**src/rtl/mem_stage_sequencer_pkg.sv**
```systemverilog
// rtl/mem_stage_sequencer_pkg.sv - shared types and constants for the node-memory stage sequencer
//
// Purpose: state encoding, node memory geometry and routing stage indices
// shared by the sequencer top and its next-stage finder.
package mem_stage_sequencer_pkg;

    localparam int MEM_DEPTH   = 2048;
    localparam int ADDR_W      = 11;
    localparam int DATA_W      = 16;
    localparam int STAGE_IDX_W = 3;

    // Routing stage indices, in execution order.
    localparam int LEARN   = 0;
    localparam int SINK    = 1;
    localparam int FIXLIST = 2;
    localparam int NSIOC   = 3;
    localparam int BEST    = 4;
    localparam int BETTER  = 5;
    localparam int WINNER  = 6;
    localparam int ACTION  = 7;

    typedef enum logic [2:0] {
        ST_IDLE   = 3'd0,
        ST_START  = 3'd1,
        ST_WAIT   = 3'd2,
        ST_FINISH = 3'd3,
        ST_ERROR  = 3'd4
    } seq_state_t;

endpackage

```
**src/rtl/mem_stage_sequencer_next_stage_finder.sv**
```systemverilog
// rtl/mem_stage_sequencer_next_stage_finder.sv - combinational search for the next enabled stage
//
// Purpose: given a stage mask and the current index, return the lowest
// enabled index strictly above the current one (or the lowest enabled index
// overall when first=1).
// Ports:
//   mask  in  N_STAGES     : enabled-stage mask
//   cur   in  STAGE_IDX_W  : current stage index
//   first in  1            : search from index 0 inclusive, ignoring cur
//   nxt   out STAGE_IDX_W  : next enabled index (0 when none)
//   none  out 1            : no enabled index found
module next_stage_finder
    import mem_stage_sequencer_pkg::*;
#(
    parameter int N_STAGES = 8
) (
    input  logic [N_STAGES-1:0]    mask,
    input  logic [STAGE_IDX_W-1:0] cur,
    input  logic                   first,
    output logic [STAGE_IDX_W-1:0] nxt,
    output logic                   none
);

    // Walk from the top down so the lowest qualifying index is the last
    // one written and therefore wins.
    always_comb begin
        nxt  = '0;
        none = 1'b1;
        for (int i = N_STAGES - 1; i >= 0; i--) begin
            if (mask[i] && (first || (STAGE_IDX_W'(i) > cur))) begin
                nxt  = STAGE_IDX_W'(i);
                none = 1'b0;
            end
        end
    end

endmodule

```
**src/rtl/mem_stage_sequencer.sv**
```systemverilog
// rtl/mem_stage_sequencer.sv - sequences routing stages and arbitrates the shared node memory port
//
// Purpose: runs the enabled routing stages one at a time, giving each a
// one-cycle start pulse and exclusive use of the node memory port until it
// reports done; adds skip mask, watchdog and abort.
// Ports:
//   clock, rst                 : clock and synchronous active-high reset
//   en, abort                  : run request (IDLE only) and run cancel
//   stage_en                   : skip mask, latched at run start
//   stage_done/addr/wren/wdata : per-stage done level and memory requests
//   stage_start                : one-hot start pulses
//   address, wr_en, mem_data_in: granted memory port
//   active_stage, busy         : port owner index and run-in-progress flag
//   run_done, timeout_err      : run completion pulse and sticky watchdog flag
module mem_stage_sequencer #(
    parameter int N_STAGES = 8,
    parameter int ADDR_W   = mem_stage_sequencer_pkg::ADDR_W,
    parameter int DATA_W   = mem_stage_sequencer_pkg::DATA_W,
    parameter int TIMEOUT  = 1023
) (
    input  logic                       clock,
    input  logic                       rst,
    input  logic                       en,
    input  logic                       abort,
    input  logic [N_STAGES-1:0]        stage_en,
    input  logic [N_STAGES-1:0]        stage_done,
    input  logic [N_STAGES*ADDR_W-1:0] stage_addr,
    input  logic [N_STAGES-1:0]        stage_wren,
    input  logic [N_STAGES*DATA_W-1:0] stage_wdata,
    output logic [N_STAGES-1:0]        stage_start,
    output logic [ADDR_W-1:0]          address,
    output logic                       wr_en,
    output logic [DATA_W-1:0]          mem_data_in,
    output logic [2:0]                 active_stage,
    output logic                       busy,
    output logic                       run_done,
    output logic                       timeout_err
);

    localparam int WD_W = $clog2(TIMEOUT + 1);

    mem_stage_sequencer_pkg::seq_state_t state_q, state_d;

    logic [2:0]          active_q, active_d;
    logic [N_STAGES-1:0] mask_q, mask_d;
    logic [WD_W-1:0]     wd_q, wd_d;
    logic                busy_q;
    logic                terr_q;

    logic [2:0]          first_idx;
    logic                first_none;
    logic [2:0]          next_idx;
    logic                next_none;

    logic [ADDR_W-1:0]   sel_addr;
    logic [DATA_W-1:0]   sel_data;
    logic                sel_wren;
    logic                sel_done;
    logic                timeout_hit;

    // Lowest enabled stage of the incoming mask, used when a run begins.
    next_stage_finder #(.N_STAGES(N_STAGES)) u_first_finder (
        .mask  (stage_en),
        .cur   (3'd0),
        .first (1'b1),
        .nxt   (first_idx),
        .none  (first_none)
    );

    // Successor of the active stage within the latched mask.
    next_stage_finder #(.N_STAGES(N_STAGES)) u_next_finder (
        .mask  (mask_q),
        .cur   (active_q),
        .first (1'b0),
        .nxt   (next_idx),
        .none  (next_none)
    );

    // Select the active stage's request lines; out-of-range indices select nothing.
    always_comb begin
        sel_addr = '0;
        sel_data = '0;
        sel_wren = 1'b0;
        sel_done = 1'b0;
        for (int i = 0; i < N_STAGES; i++) begin
            if (active_q == 3'(i)) begin
                sel_addr = stage_addr[i*ADDR_W +: ADDR_W];
                sel_data = stage_wdata[i*DATA_W +: DATA_W];
                sel_wren = stage_wren[i];
                sel_done = stage_done[i];
            end
        end
    end

    // Fires on the last of TIMEOUT WAIT cycles; the counter saturates, so it
    // cannot wrap past this value.
    assign timeout_hit = (wd_q == WD_W'(TIMEOUT - 1));

    always_comb begin
        state_d  = state_q;
        active_d = active_q;
        mask_d   = mask_q;
        wd_d     = wd_q;
        case (state_q)
            mem_stage_sequencer_pkg::ST_IDLE: begin
                if (en) begin
                    if (!first_none) begin
                        mask_d   = stage_en;
                        active_d = first_idx;
                        state_d  = mem_stage_sequencer_pkg::ST_START;
                    end else begin
                        state_d  = mem_stage_sequencer_pkg::ST_FINISH;
                    end
                end
            end
            mem_stage_sequencer_pkg::ST_START: begin
                // Done is deliberately not looked at here so a level left
                // over from an earlier run cannot skip the stage.
                wd_d    = '0;
                state_d = mem_stage_sequencer_pkg::ST_WAIT;
            end
            mem_stage_sequencer_pkg::ST_WAIT: begin
                if (wd_q != WD_W'(TIMEOUT)) begin
                    wd_d = wd_q + 1'b1;
                end
                if (sel_done) begin
                    if (!next_none) begin
                        active_d = next_idx;
                        state_d  = mem_stage_sequencer_pkg::ST_START;
                    end else begin
                        state_d  = mem_stage_sequencer_pkg::ST_FINISH;
                    end
                end else if (timeout_hit) begin
                    state_d = mem_stage_sequencer_pkg::ST_ERROR;
                end
            end
            mem_stage_sequencer_pkg::ST_FINISH: begin
                state_d = mem_stage_sequencer_pkg::ST_IDLE;
            end
            mem_stage_sequencer_pkg::ST_ERROR: begin
                state_d = mem_stage_sequencer_pkg::ST_ERROR;
            end
            default: begin
                state_d = mem_stage_sequencer_pkg::ST_IDLE;
            end
        endcase
        if (abort && (state_q != mem_stage_sequencer_pkg::ST_IDLE)) begin
            state_d = mem_stage_sequencer_pkg::ST_IDLE;
        end
    end

    always_ff @(posedge clock) begin
        if (rst) begin
            state_q  <= mem_stage_sequencer_pkg::ST_IDLE;
            active_q <= '0;
            mask_q   <= '0;
            wd_q     <= '0;
            busy_q   <= 1'b0;
            terr_q   <= 1'b0;
        end else begin
            state_q  <= state_d;
            active_q <= active_d;
            mask_q   <= mask_d;
            wd_q     <= wd_d;
            busy_q   <= (state_d != mem_stage_sequencer_pkg::ST_IDLE);
            if (state_d == mem_stage_sequencer_pkg::ST_ERROR) begin
                terr_q <= 1'b1;
            end
        end
    end

    always_comb begin
        stage_start = '0;
        if (state_q == mem_stage_sequencer_pkg::ST_START) begin
            for (int i = 0; i < N_STAGES; i++) begin
                if (active_q == 3'(i)) begin
                    stage_start[i] = 1'b1;
                end
            end
        end
    end

    assign address      = (state_q == mem_stage_sequencer_pkg::ST_IDLE) ? '0 : sel_addr;
    assign mem_data_in  = (state_q == mem_stage_sequencer_pkg::ST_IDLE) ? '0 : sel_data;
    assign wr_en        = sel_wren && (state_q == mem_stage_sequencer_pkg::ST_WAIT) && !abort;
    assign run_done     = (state_q == mem_stage_sequencer_pkg::ST_FINISH) && !abort;
    assign active_stage = active_q;
    assign busy         = busy_q;
    assign timeout_err  = terr_q;

endmodule

```
**config.mk**
```make
export PLATFORM = ihp-sg13g2
export DESIGN_NAME = mem_stage_sequencer
export DESIGN_NICKNAME = d
export VERILOG_FILES = /design/src/rtl/mem_stage_sequencer_pkg.sv /design/src/rtl/mem_stage_sequencer_next_stage_finder.sv /design/src/rtl/mem_stage_sequencer.sv
export SDC_FILE = /design/constraint.sdc
export NUM_CORES = 1
export LEC_CHECK = 0
export BUFFER_PORTS_ARGS = -buffer_cell sg13g2_buf_2
export CAP_MARGIN = 30
export CORE_ASPECT_RATIO = 1.1
export CORE_MARGIN = 17
export CORE_UTILIZATION = 43
export CTS_BUF_LIST = sg13g2_buf_4
export DETAILED_ROUTE_END_ITERATION = 8
export PLACE_DENSITY = 0.84
export SLEW_MARGIN = 30
export SYNTH_ARGS = -nofsm -noshare
export SYNTH_HDL_FRONTEND = slang
export SYNTH_SLANG_ARGS = --single-unit
```
**constraint.sdc**
```tcl
create_clock -name clock -period 1.8 [get_ports clock]
set_input_delay 0.45 -clock clock [delete_from_list [all_inputs] [get_ports clock]]
set_output_delay 0.45 -clock clock [all_outputs]
set_load 0.05 [all_outputs]
```
==> key figures, run 1 <==
Routing
  • WL/cell: 32.20 µm
  • Final WL: 25310 µm
  • Drc violations: 0
  • First drt pass iteration count: 5
  • Vias per inst: 6.570
  • Detail Route Antenna Nets: 0
  • Via Count: 5164
  • Initial drt markers: 485

CTS
  • Clock sink count: 25
  • Clock Latency Late Sink: 0.20 ns
  • CTS max path bufs: 2
  • Root buffer cell: buf_4
  • CTS tree: built
  • Hold buffer count at CTS: 0
  • Worst-path clk slew: 0.05 ns
  • Number of buffers created by CTS: 5
  • Htree depth: 2

Global routing
  • Tot GR Track Use: 13.70%
  • Initial antenna violation count: 0
  • Largest net degree at the start of global routing: 9
  • First-pass GRT wire length: 33710 µm
  • GRT overflow: 0
  • Number of global-route vias before repair: 4478

Floorplanning
  • Row count: 31
  • Initial core utilization: 43.83%
  • Tap Count: 0
  • Chip Width: 142.3 µm
  • Die area: 21790 µm²
  • Core box area: 12660 µm²
  • Die height: 153.1 µm
  • Ports: 286

Synthesis
  • Synth top area cells: dfrbpq_1 (22%), a22oi_1 (18%), mux2_1 (9.5%)
  • Complex-gate fraction of the synthesized area: 27.99%
  • Top cell type's share of synthesized area: 22.09%
  • Cell taking the most area after synthesis: dfrbpq_1
  • Netlist cell types: 36
  • Synth warn: 1
  • Post-Syn Instances: 432
  • Largest family of logic cells by synthesized area: compound AO/OA/AOI/OAI gates
  • Seq/Total Area, Yosys: 22.09%
  • XOR/XNOR Fraction of Synth Area: 1.833%
  • Syn avg cell area: 12.84 µm²
  • Mux cell area share after synthesis: 10.87%
  • FF+latch count, synth: 25
  • Simple-gate share of the synthesized area: 27.66%
  • Syn Std Cell Area: 5547 µm²

STA
  • Pins Over Slew Limit: 0
  • Final setup fails: 1
  • F_max: 542.3 MHz
  • Setup ws final: -0.04402 ns
  • Fin crit share: 102.4%
  • Total Neg Setup Slack: -0.04402 ns
  • Relative slew slack: 87.24%
  • RSZ-0062 raised after global routing: yes
  • Skew final: 0.006501 ns
  • Least-Margin Pin Slew: 0.3200 ns
  • Fin crit period: 1.844 ns
  • Final Hold Viols: 0
  • Max-fanout violation count: 0

Setup path
  • Crit path required time: 1.35 ns
  • Critical Path Fanout Max: 8
  • Critical Path End Type: output port
  • Setup CP Type: register to output port
  • Critical Path Most Common Cell: buf_4
  • R2R Path Start: state_q[2]
  • Crit start category: register
  • CP max-delay cell: dfrbpq_2
  • Setup crit start: active_stage[0]
  • Crit path cell chain: buf_4 > nor3_1 > buf_2 > buf_4 > a22oi_1 > nand4_1 > and2_1 > buf_4
  • Delay of the slowest cell on the worst path: 0.22 ns
  • Critical Path AT: 1.39 ns

Finish
  • # fillers: 597
  • Multi-input logic area: 3863 µm²
  • Share of cells above drive strength 1: 44.91%
  • Nets: 1029
  • Syn-to-layout area delta: 63.79%
  • Most common cell after layout, fill and taps aside: buf_2
  • Most frequent cells in the layout: buf_2 (277), a22oi_1 (94), buf_1 (43)
  • Area occupied by registers: 1230 µm²
  • Fin cells: 786
  • ANT cells: 0

Placed design
  • Placed Cells: 758
  • HPWL Detailed: 20890 µm
  • GP Congestion: 0.5567
  • Buffers on Ports: 285

Hold path
  • Min-Delay Path Class: register to register
  • HP Start: timeout_err

Outcome
  • Violated checks: setup timing
  • Status: finished, violations left

Pwr
  • Leak Pwr: 301.0 nW
  • Max IR drop VDD: 0.002737 V
  • Tot Pwr: 0.002234 W
  • Pwr per Cell Area: 245.9 nW/µm²

Job
  • Max_cap viols: 0
synth_stat cells:
| master | number |
|---|---|
| xor2_1 | 5 |
| nor2b_1 | 14 |
| nor3_2 | 4 |
| nor2_2 | 2 |
| or2_1 | 6 |
| nand2_1 | 10 |
| a21o_1 | 2 |
| nor4_2 | 1 |
| nand3_1 | 7 |
| buf_16 | 1 |
| or4_1 | 1 |
| buf_4 | 5 |
| nor4_1 | 6 |
| tiehi | 1 |
| mux2_1 | 29 |
| mux4_1 | 2 |
| buf_2 | 16 |
| nand4_1 | 23 |
| buf_1 | 18 |
| a21oi_1 | 21 |
| a221oi_1 | 12 |
| nand3b_1 | 2 |
| inv_1 | 16 |
| a22oi_1 | 94 |
| nor2_1 | 37 |
| a21o_2 | 1 |
| nor3_1 | 9 |
| buf_8 | 1 |
| inv_4 | 1 |
| o21ai_1 | 14 |
| nand2b_1 | 11 |
| xnor2_1 | 2 |
| inv_2 | 1 |
| and2_1 | 29 |
| and3_1 | 3 |
| dfrbpq_1 | 25 |
flip-flops by register name (all words and copies together), names as in the netlist:
| name | count |
|---|---|
| wd_q | 10 |
| mask_q | 7 |
| active_stage | 3 |
| state_q | 3 |
| busy | 1 |
| timeout_err | 1 |
per-layer routing:
layer	track usage (%)	wire length, µm	vias to the layer above
Metal4	0.3289	2500	24
Metal2	35.16	11730	2353
Metal5	0	148	-
Metal1	-	-	2334
Metal3	20.75	10930	453
through the flow:
stage	utilization, %	cell area (µm²)	hold slack, ns	setup slack (ns)
2_1_floorplan	-	5775	0.2801	0.004145
3_5_place_dp	66.68	8439	0.2932	0.1097
3_3_place_gp	66.68	8439	0.2917	0.1309
6_report	71.78	9085	0.3103	-0.04402
4_1_cts	68.24	8637	0.3138	0.007132
5_1_grt	71.78	9085	0.3262	-0.1357
kinds of logic (layout without fill, tap and decap cells):
kind of cell / Yosys count / after routing
AOI/OAI and AO/OA: 144 / 144
DFF: 25 / 25
buffers and inverters: 59 / 389
xor gates and xnor gates: 7 / 7
and+or+nand+nor: 165 / 165
other: 1 / 25
muxes: 31 / 31
power breakdown:
part           internal [W]  switching, W
Clock              0.000108      0.000133
Sequential         0.000787     0.0000204
Combinational      0.000561      0.000624
Total               0.00146      0.000777
cell type report:
| type | count | share of cell area, % |
|---|---|---|
| Clock buffer | 5 | 0.7989 |
| Clock inverter | 3 | 0.1797 |
| Inverter | 18 | 1.158 |
| Multi-Input combinational cell | 347 | 42.52 |
| Sequential cell | 25 | 13.54 |
| Tie cell | 25 | 1.997 |
| Timing Repair Buffer | 363 | 39.80 |
path summary, 6_finish.rpt:
check	endpoint	slack (ns)	cells past startpoint
min	timeout_err	0.31	2
max reg2reg	wd_q[8]	0.30	7
max	mem_data_in[2]	-0.04	8
min reg2reg	timeout_err	0.31	2
worst max-delay path, delay by kind of cell, from the launching register on:
kind,cells,cell delay [ns]
AND/OR/NAND/NOR,3,0.40
AO/OA/AOI/OAI,1,0.11
buffers and inverters,4,0.45
flip-flops,1,0.22
what timing repair did:
action,in CTS,in global routing
gates cloned,0,0
endpoints found under the setup margin,30,28
resized for setup,20,57
hold endpoints to repair,0,0
pin swaps,3,16
setup buffers,7,13
Note: power is estimated with default switching activity, not from simulation.
==> inputs of run 2 (changes only) <==
--- a/config.mk
+++ b/config.mk
@@ -5,6 +5,7 @@
 export SDC_FILE = /design/constraint.sdc
 export NUM_CORES = 1
 export LEC_CHECK = 0
+export ABC_AREA = 1
 export BUFFER_PORTS_ARGS = -buffer_cell sg13g2_buf_2
 export CAP_MARGIN = 30
 export CORE_ASPECT_RATIO = 1.1
==> run 2 against run 1 <==
The run still ends with setup timing unresolved. Critical path depth unchanged. Global-route usage increased by 0.84 points. Clock power down 7%. Setup slack improved by 0.025 ns. First-iteration DRC count is 14% higher. Total power is 10% higher. Via count rose by 2.4%. Clock skew decreased by 0.0030 ns. Register-to-register slack better by 0.04 ns. Sequential cell count stayed put. Non-clock buffer count is 4 lower. Critical endpoint is now mem_data_in[9]. Largest cell class is now non-clock buffers.
==> key figures, run 2 <==
Synthesis
  • Synth top area cells: dfrbpq_1 (22%), a22oi_1 (13%), nand2_1 (8.4%) (was dfrbpq_1 (22%), a22oi_1 (18%), mux2_1 (9.5%))
  • Syn Std Cell Area: 5460 µm² (was 5547 µm²)
  • Post-Syn Instances: 476 (was 432)
  • Top cell type's share of synthesized area: 22.44% (was 22.09%)
  • Top FF cell, synth: dfrbpq_1 (unchanged)
  • Seq/Total Area, Yosys: 22.44% (was 22.09%)
  • Syn avg cell area: 11.47 µm² (was 12.84 µm²)
  • Top-count cell post-synth: a22oi_1 (unchanged)
  • Synth warn: 1 (unchanged)
  • FF+latch count, synth: 25 (unchanged)
  • Netlist cell types: 32 (was 36)
  • Cell taking the most area after synthesis: dfrbpq_1 (unchanged)
  • Commonest cells post-synth: a22oi_1 (67), nand2_1 (63), a21oi_1 (47), inv_1 (36), nor2_1 (33) (was a22oi_1 (94), nor2_1 (37), and2_1 (29), mux2_1 (29), dfrbpq_1 (25))

Setup path
  • Crit path required time: 1.35 ns (about the same)
  • CP max-delay cell: dfrbpq_1 (was dfrbpq_2)
  • Crit path cell chain: buf_4 > nand2_2 > buf_1 > nor2b_1 > a221oi_1 > and3_1 > a21oi_1 > buf_8 (was buf_4 > nor3_1 > buf_2 > buf_4 > a22oi_1 > nand4_1 > and2_1 > buf_4)
  • Critical Path AT: 1.37 ns (was 1.39 ns)
  • Delay of the slowest cell on the worst path: 0.24 ns (was 0.22 ns)
  • Crit start category: register (unchanged)
  • Critical Path End Type: output port (unchanged)
  • Critical Path Fanout Max: 6 (was 8)
  • Setup CP Type: register to output port (unchanged)

Routing
  • Drc violations: 0 (unchanged)
  • Vias per inst: 6.311 (was 6.570)
  • Final WL: 26790 µm (was 25310 µm)
  • WL Metal4: 2712 µm (was 2500 µm)
  • Initial drt markers: 555 (was 485)
  • Detail Route Antenna Nets: 0 (unchanged)
  • WL/cell: 31.97 µm (was 32.20 µm)
  • Wire length on Metal2: 12070 µm (was 11730 µm)
  • First drt pass iteration count: 5 (unchanged)
  • Uppermost layer routed: Metal5 (unchanged)
  • Metal3 WL post-DR: 11810 µm (was 10930 µm)
  • Via Count: 5289 (was 5164)

STA
  • Total Neg Setup Slack: -0.02690 ns (was -0.04402 ns)
  • Least-Margin Pin Slew: 0.2881 ns (was 0.3200 ns)
  • F_max: 549.8 MHz (was 542.3 MHz)
  • Max-fanout violation count: 0 (unchanged)
  • Skew final: 0.003528 ns (was 0.006501 ns)
  • Pins Over Slew Limit: 0 (unchanged)
  • Fin crit period: 1.819 ns (was 1.844 ns)
  • Fin crit share: 101.0% (was 102.4%)
  • Final setup fails: 3 (was 1)
  • Final Hold Viols: 0 (unchanged)
  • RSZ-0062 raised after global routing: yes (unchanged)
  • Relative slew slack: 88.51% (was 87.24%)
  • Setup ws final: -0.01884 ns (was -0.04402 ns)

Finish
  • Top flop regs: wd_q (10), mask_q (7) (unchanged)
  • Fin cells: 838 (was 786)
  • Most common cell after layout, fill and taps aside: buf_2 (unchanged)
  • Share of cells above drive strength 1: 47.37% (was 44.91%)
  • Syn-to-layout area delta: 70.36% (was 63.79%)
  • Nets: 1081 (was 1029)
  • Max reg flops: 10 (unchanged)
  • ANT cells: 0 (unchanged)
  • Final Util: 76.62% (was 71.78%)
  • Most frequent cells in the layout: buf_2 (275), a22oi_1 (67), nand2_1 (63) (was buf_2 (277), a22oi_1 (94), buf_1 (43))
  • Top reg by flops: wd_q (unchanged)

Pwr
  • Tot Pwr: 0.002465 W (was 0.002234 W)
  • Seq pwr share: 33.3% (was 36.1%)
  • Combinational share of power: 57.6% (was 53.1%)
  • Pwr per Cell Area: 265.0 nW/µm² (was 245.9 nW/µm²)
  • Max IR drop VDD: 0.004225 V (was 0.002737 V)
  • Leak Pwr: 266.8 nW (was 301.0 nW)
  • Internal Power: 0.001554 W (was 0.001456 W)
  • Sw Ratio: 36.95% (was 34.79%)
  • Net switching power: 0.0009109 W (was 0.0007772 W)
  • Clk pwr share: 9.1% (was 10.8%)

Floorplanning
  • Initial core utilization: 44.98% (was 43.83%)
  • Chip Width: 141.4 µm (was 142.3 µm)
  • Core box area: 12140 µm² (was 12660 µm²)
  • Die area: 21520 µm² (was 21790 µm²)
  • Die height: 152.2 µm (was 153.1 µm)
  • Ports: 286 (unchanged)
  • Row count: 30 (was 31)
  • Tap Count: 0 (unchanged)

CTS
  • Worst-path clk slew: 0.05 ns (about the same)
  • Clock Latency Late Sink: 0.19 ns (was 0.20 ns)
  • Root buffer cell: buf_4 (unchanged)
  • Htree depth: 2 (unchanged)
  • CTS tree: built (unchanged)
  • Hold buffer count at CTS: 0 (unchanged)
  • Number of buffers created by CTS: 5 (unchanged)
  • CTS max path bufs: 2 (unchanged)
  • Clock sink count: 25 (unchanged)

Global routing
  • Number of global-route vias before repair: 4601 (was 4478)
  • First-pass GRT wire length: 34900 µm (was 33710 µm)
  • Largest net degree at the start of global routing: 9 (unchanged)
  • GRT overflow: 0 (unchanged)
  • Tot GR Track Use: 14.55% (was 13.70%)
  • Initial antenna violation count: 0 (unchanged)

Outcome
  • Violated checks: setup timing (unchanged)
  • Status: finished, violations left (unchanged)

Placed design
  • GP Congestion: 0.5747 (was 0.5567)
  • Placed Cells: 805 (was 758)
  • Pre-CTS WS: 0.07653 ns (was 0.1097 ns)
  • HPWL Detailed: 21890 µm (was 20890 µm)
  • Buffers on Ports: 285 (unchanged)

Hold path
  • Min-Delay Path Class: register to register (unchanged)

Job
  • Max_cap viols: 0 (unchanged)
## run 2: power by group through the flow
stage          registers, W  logic [W]  clock network (W)
4_1_cts            0.000819    0.00115           0.000233
6_report           0.000821    0.00142           0.000225
3_5_place_dp       0.000828    0.00112                  0
3_3_place_gp       0.000826    0.00110                  0
5_1_grt            0.000822    0.00150           0.000254
2_1_floorplan      0.000841   0.000688                  0
## run 2: repair_timing
item,CTS,global route
gates resized for setup,25,95
pin swaps,1,17
setup buffers,3,22
endpoints found under the setup margin,28,28
## run 2: area by class of cell
class,instances,area (µm²)
Clock inverter,3,16.33
Inverter,45,290.3
Tie cell,25,181.4
Fill cell,541,2838
Timing Repair Buffer,359,3763
Sequential cell,25,1228
Clock buffer,5,72.58
Multi-Input combinational cell,376,3749
## run 2: path summary, 6_finish.rpt
check,from,end,slack (ns),depth (start not counted)
min,mask_q[3],mask_q[3],0.29,2
max,active_stage[0],mem_data_in[9],-0.02,8
max reg2reg,active_stage[0],busy,0.34,13
min reg2reg,mask_q[3],mask_q[3],0.29,2
## run 2: kinds of logic (layout without fill, tap and decap cells)
kind of cell	after synthesis	in the layout	share of synthesized area, %
other cells	1	25	0.1330
compound gates	156	156	30.38
buf+inv	74	412	11.04
flops	25	25	22.44
simple gates	220	220	36.01
## run 2: per-stage QoR
step | hold WS (ns) | instance area (µm²)
after floorplan | 0.2617 | 5694
after global placement | 0.2722 | 8354
after detailed placement | 0.2801 | 8354
after CTS | 0.2942 | 8559
after global routing | 0.3121 | 9301
final | 0.2896 | 9301
## run 2: worst max-delay path, delay by kind of cell (launching register included)
family | cells | cell delay, ns
AOI/OAI and AO/OA | 2 | 0.21
buffers and inverters | 3 | 0.41
DFF | 1 | 0.24
and+or+nand+nor | 3 | 0.33
## run 2: routing by layer
metal	up-vias	track usage [%]
Metal3	474	23.01
Metal4	26	0.5217
Metal1	2407	-
Metal2	2382	35.93
Metal5	-	0
==> inputs of run 3 (changes only) <==
--- a/config.mk
+++ b/config.mk
@@ -9,11 +9,11 @@
 export BUFFER_PORTS_ARGS = -buffer_cell sg13g2_buf_2
 export CAP_MARGIN = 30
 export CORE_ASPECT_RATIO = 1.1
-export CORE_MARGIN = 17
-export CORE_UTILIZATION = 43
-export CTS_BUF_LIST = sg13g2_buf_4
+export CORE_MARGIN = 30
+export CORE_UTILIZATION = 34
+export CTS_BUF_LIST = sg13g2_buf_16
 export DETAILED_ROUTE_END_ITERATION = 8
-export PLACE_DENSITY = 0.84
+export PLACE_DENSITY = 0.69
 export SLEW_MARGIN = 30
 export SYNTH_ARGS = -nofsm -noshare
 export SYNTH_HDL_FRONTEND = slang
==> run 3 against run 2 <==
The flow now finishes without violations. Register-to-register slack better by 0.09 ns. Clock skew decreased by 0.0020 ns. Clock-buffer cell count unchanged. Cell area shrank 4.4%.
==> key figures, run 3 (synthesized netlist as in run 2, its figures left out) <==
CTS
  • Root buffer cell: buf_16 (was buf_4)
  • Clock sink count: 25 (unchanged)
  • Number of buffers created by CTS: 5 (unchanged)
  • Clock Latency Late Sink: 0.14 ns (was 0.19 ns)
  • CTS max path bufs: 2 (unchanged)
  • Worst-path clk slew: 0.02 ns (was 0.05 ns)
  • Htree depth: 2 (unchanged)
  • CTS tree: built (unchanged)

Finish
  • Max reg flops: 10 (unchanged)
  • Final Util: 55.78% (was 76.62%)
  • Nets: 1067 (was 1081)
  • ANT cells: 0 (unchanged)
  • Top flop regs: wd_q (10), mask_q (7) (unchanged)
  • Most frequent cells in the layout: buf_2 (288), a22oi_1 (67), nand2_1 (63) (was buf_2 (275), a22oi_1 (67), nand2_1 (63))
  • Syn-to-layout area delta: 62.84% (was 70.36%)
  • Most common cell after layout, fill and taps aside: buf_2 (unchanged)
  • Top reg by flops: wd_q (unchanged)
  • Fin cells: 824 (was 838)
  • Share of cells above drive strength 1: 45.63% (was 47.37%)
  • # fillers: 969 (was 541)

Floorplanning
  • Row count: 35 (was 30)
  • Die height: 192.9 µm (was 152.2 µm)
  • Initial core utilization: 34.25% (was 44.98%)
  • Tap Count: 0 (unchanged)
  • Core box area: 15940 µm² (was 12140 µm²)
  • Die area: 34880 µm² (was 21520 µm²)
  • Ports: 286 (unchanged)
  • Chip Width: 180.8 µm (was 141.4 µm)

Setup path
  • Worst reg-to-reg setup slack: 0.43 ns (was 0.34 ns)
  • Setup CP Type: register to output port (unchanged)
  • Delay of the slowest cell on the worst path: 0.24 ns (about the same)
  • Critical Path End Type: output port (unchanged)
  • Register-to-Register Path Depth: 13 (unchanged)
  • R2R Path Start: active_stage[1] (was active_stage[0])
  • Critical path's top delay family: buffers and inverters (unchanged)
  • CP max-delay cell: dfrbpq_2 (was dfrbpq_1)
  • Crit path cell chain: buf_1 > nand2_2 > inv_4 > buf_1 > a22oi_1 > and2_1 > a21oi_1 > buf_2 (was buf_4 > nand2_2 > buf_1 > nor2b_1 > a221oi_1 > and3_1 > a21oi_1 > buf_8)
  • Critical Path Fanout Max: 8 (was 6)
  • Crit start category: register (unchanged)
  • Critical path buffer and inverter count: 4 (was 3)
  • Critical Path AT: 1.28 ns (was 1.37 ns)
  • Critical Path Most Common Cell: buf_1
  • RR Endpoint: active_stage[2] (was busy)
  • Crit path required time: 1.35 ns (about the same)

STA
  • Fin crit share: 96.35% (was 101.0%)
  • Pins Over Slew Limit: 0 (unchanged)
  • Final Hold Viols: 0 (unchanged)
  • Relative slew slack: 89.46% (was 88.51%)
  • F_max: 576.6 MHz (was 549.8 MHz)
  • Fin crit period: 1.734 ns (was 1.819 ns)
  • Least-Margin Pin Slew: 0.2643 ns (was 0.2881 ns)
  • RSZ-0062 raised after global routing: no (was yes)
  • Final setup fails: 0 (was 3)
  • Skew final: 0.001485 ns (was 0.003528 ns)
  • Max-fanout violation count: 0 (unchanged)

Global routing
  • First-pass GRT wire length: 39870 µm (was 34900 µm)
  • Busiest grt layer: Metal2 (unchanged)
  • Largest net degree at the start of global routing: 9 (unchanged)
  • GR Layer Usage Metal3: 19.17% (was 23.01%)
  • Initial antenna violation count: 0 (unchanged)
  • GRT Metal4 Usage: 0.2323% (was 0.5217%)
  • Tot GR Track Use: 10.61% (was 14.55%)
  • GRT overflow: 0 (unchanged)
  • Metal2 Use GR: 23.31% (was 35.93%)
  • Number of global-route vias before repair: 4712 (was 4601)

Placed design
  • Placed Cells: 808 (was 805)
  • HPWL Detailed: 26130 µm (was 21890 µm)
  • GP Congestion: 0.7525 (was 0.5747)
  • Buffers on Ports: 285 (unchanged)

Pwr
  • Pwr per Cell Area: 295.7 nW/µm² (was 265.0 nW/µm²)
  • Max IR drop VDD: 0.006343 V (was 0.004225 V)
  • Leak Pwr: 497.8 nW (was 266.8 nW)

Hold path
  • Worst hold endpoint: mask_q[3] (unchanged)
  • HP Start: mask_q[3] (unchanged)
  • Min-Delay Path Class: register to register (unchanged)
  • Worst Hold Depth: 2 (unchanged)

Routing
  • Final WL: 29020 µm (was 26790 µm)
  • Detail Route Antenna Nets: 0 (unchanged)
  • Via Count: 4886 (was 5289)
  • Vias per inst: 5.930 (was 6.311)
  • First drt pass iteration count: 5 (unchanged)
  • WL/cell: 35.21 µm (was 31.97 µm)
  • Drc violations: 0 (unchanged)
  • Initial drt markers: 476 (was 555)

Job
  • Max_cap viols: 0 (unchanged)

Outcome
  • Status: complete, no violations (was finished, violations left)
[run 3: cell types whose count changed in the layout (fill, tap and decap cells not counted), moves of 2 or more]
cell / previous run / this run
buf_8: 35 / 6
buf_2: 275 / 288
a21oi_1: 29 / 35
a21oi_2: 19 / 13
buf_16: 0 / 5
buf_1: 37 / 35
inv_1: 37 / 39
inv_2: 4 / 2
[run 3: repair_timing]
action                     CTS  global route
setup buffers                4             4
pin swaps                    3             3
hold buffers                 0             0
setup endpoints to repair   26            27
hold endpoints to repair     0             0
gates resized for setup     13            24
[run 3: worst reg2reg max path, stage delays in order (launching register included)]
cell and delay [ns]:
dfrbpq_2 0.22, buf_2 0.11, nor3_2 0.13, buf_2 0.12
buf_1 0.11, nand2_1 0.09, nand2_1 0.06, nor2_2 0.06
nand3_1 0.06, nand2_2 0.06, nor2b_2 0.09, nand2_1 0.06
nand2_1 0.05, nor2_2 0.03
[run 3: power by group]
part	switching (W)	internal (W)
Sequential	0.0000255	0.000803
Combinational	0.000703	0.000511
Clock	0.000177	0.000410
Total	0.000905	0.00172
[run 3: layout make-up]
class,instances,area (µm²),share of cell area (%)
Clock buffer,5,226.8,2.551
Clock inverter,3,16.33,0.1837
Inverter,45,286.7,3.224
Multi-Input combinational cell,376,3709,41.71
Sequential cell,25,1230,13.84
Tie cell,25,181.4,2.041
Timing Repair Buffer,345,3241,36.45
[run 3: worst max path at each step]
stage / start / end / slack [ns] / cells past startpoint
2_1_floorplan: active_stage[1] / mem_data_in[9] / 0.003 / 9
3_3_place_gp: active_stage[1] / address[9] / 0.1 / 8
3_5_place_dp: active_stage[2] / address[3] / 0.05 / 8
4_1_cts: active_stage[1] / address[2] / -0.005 / 8
5_1_grt: active_stage[1] / mem_data_in[14] / 0.002 / 8
6_report: active_stage[0] / address[7] / 0.07 / 8
[run 3: metal layers]
| layer | vias to the layer above | wire (µm) |
|---|---|---|
| Metal1 | 2375 | - |
| Metal2 | 2257 | 12530 |
| Metal4 | 10 | 1347 |
| Metal3 | 244 | 14990 |
| Metal5 | - | 139 |
[run 3: through the flow]
stage | total power, W | cell area [µm²] | setup slack, ns | setup TNS, ns | hold WS (ns)
final | 0.002629 | 8891 | 0.06573 | 0 | 0.2898
after floorplan | 0.001529 | 5694 | 0.002598 | 0 | 0.2617
after CTS | 0.002586 | 8744 | -0.005206 | -0.008716 | 0.2915
after global routing | 0.002737 | 8891 | 0.001550 | 0 | 0.3064
after global placement | 0.001961 | 8424 | 0.09566 | 0 | 0.2734
after detailed placement | 0.001975 | 8424 | 0.04955 | 0 | 0.2852
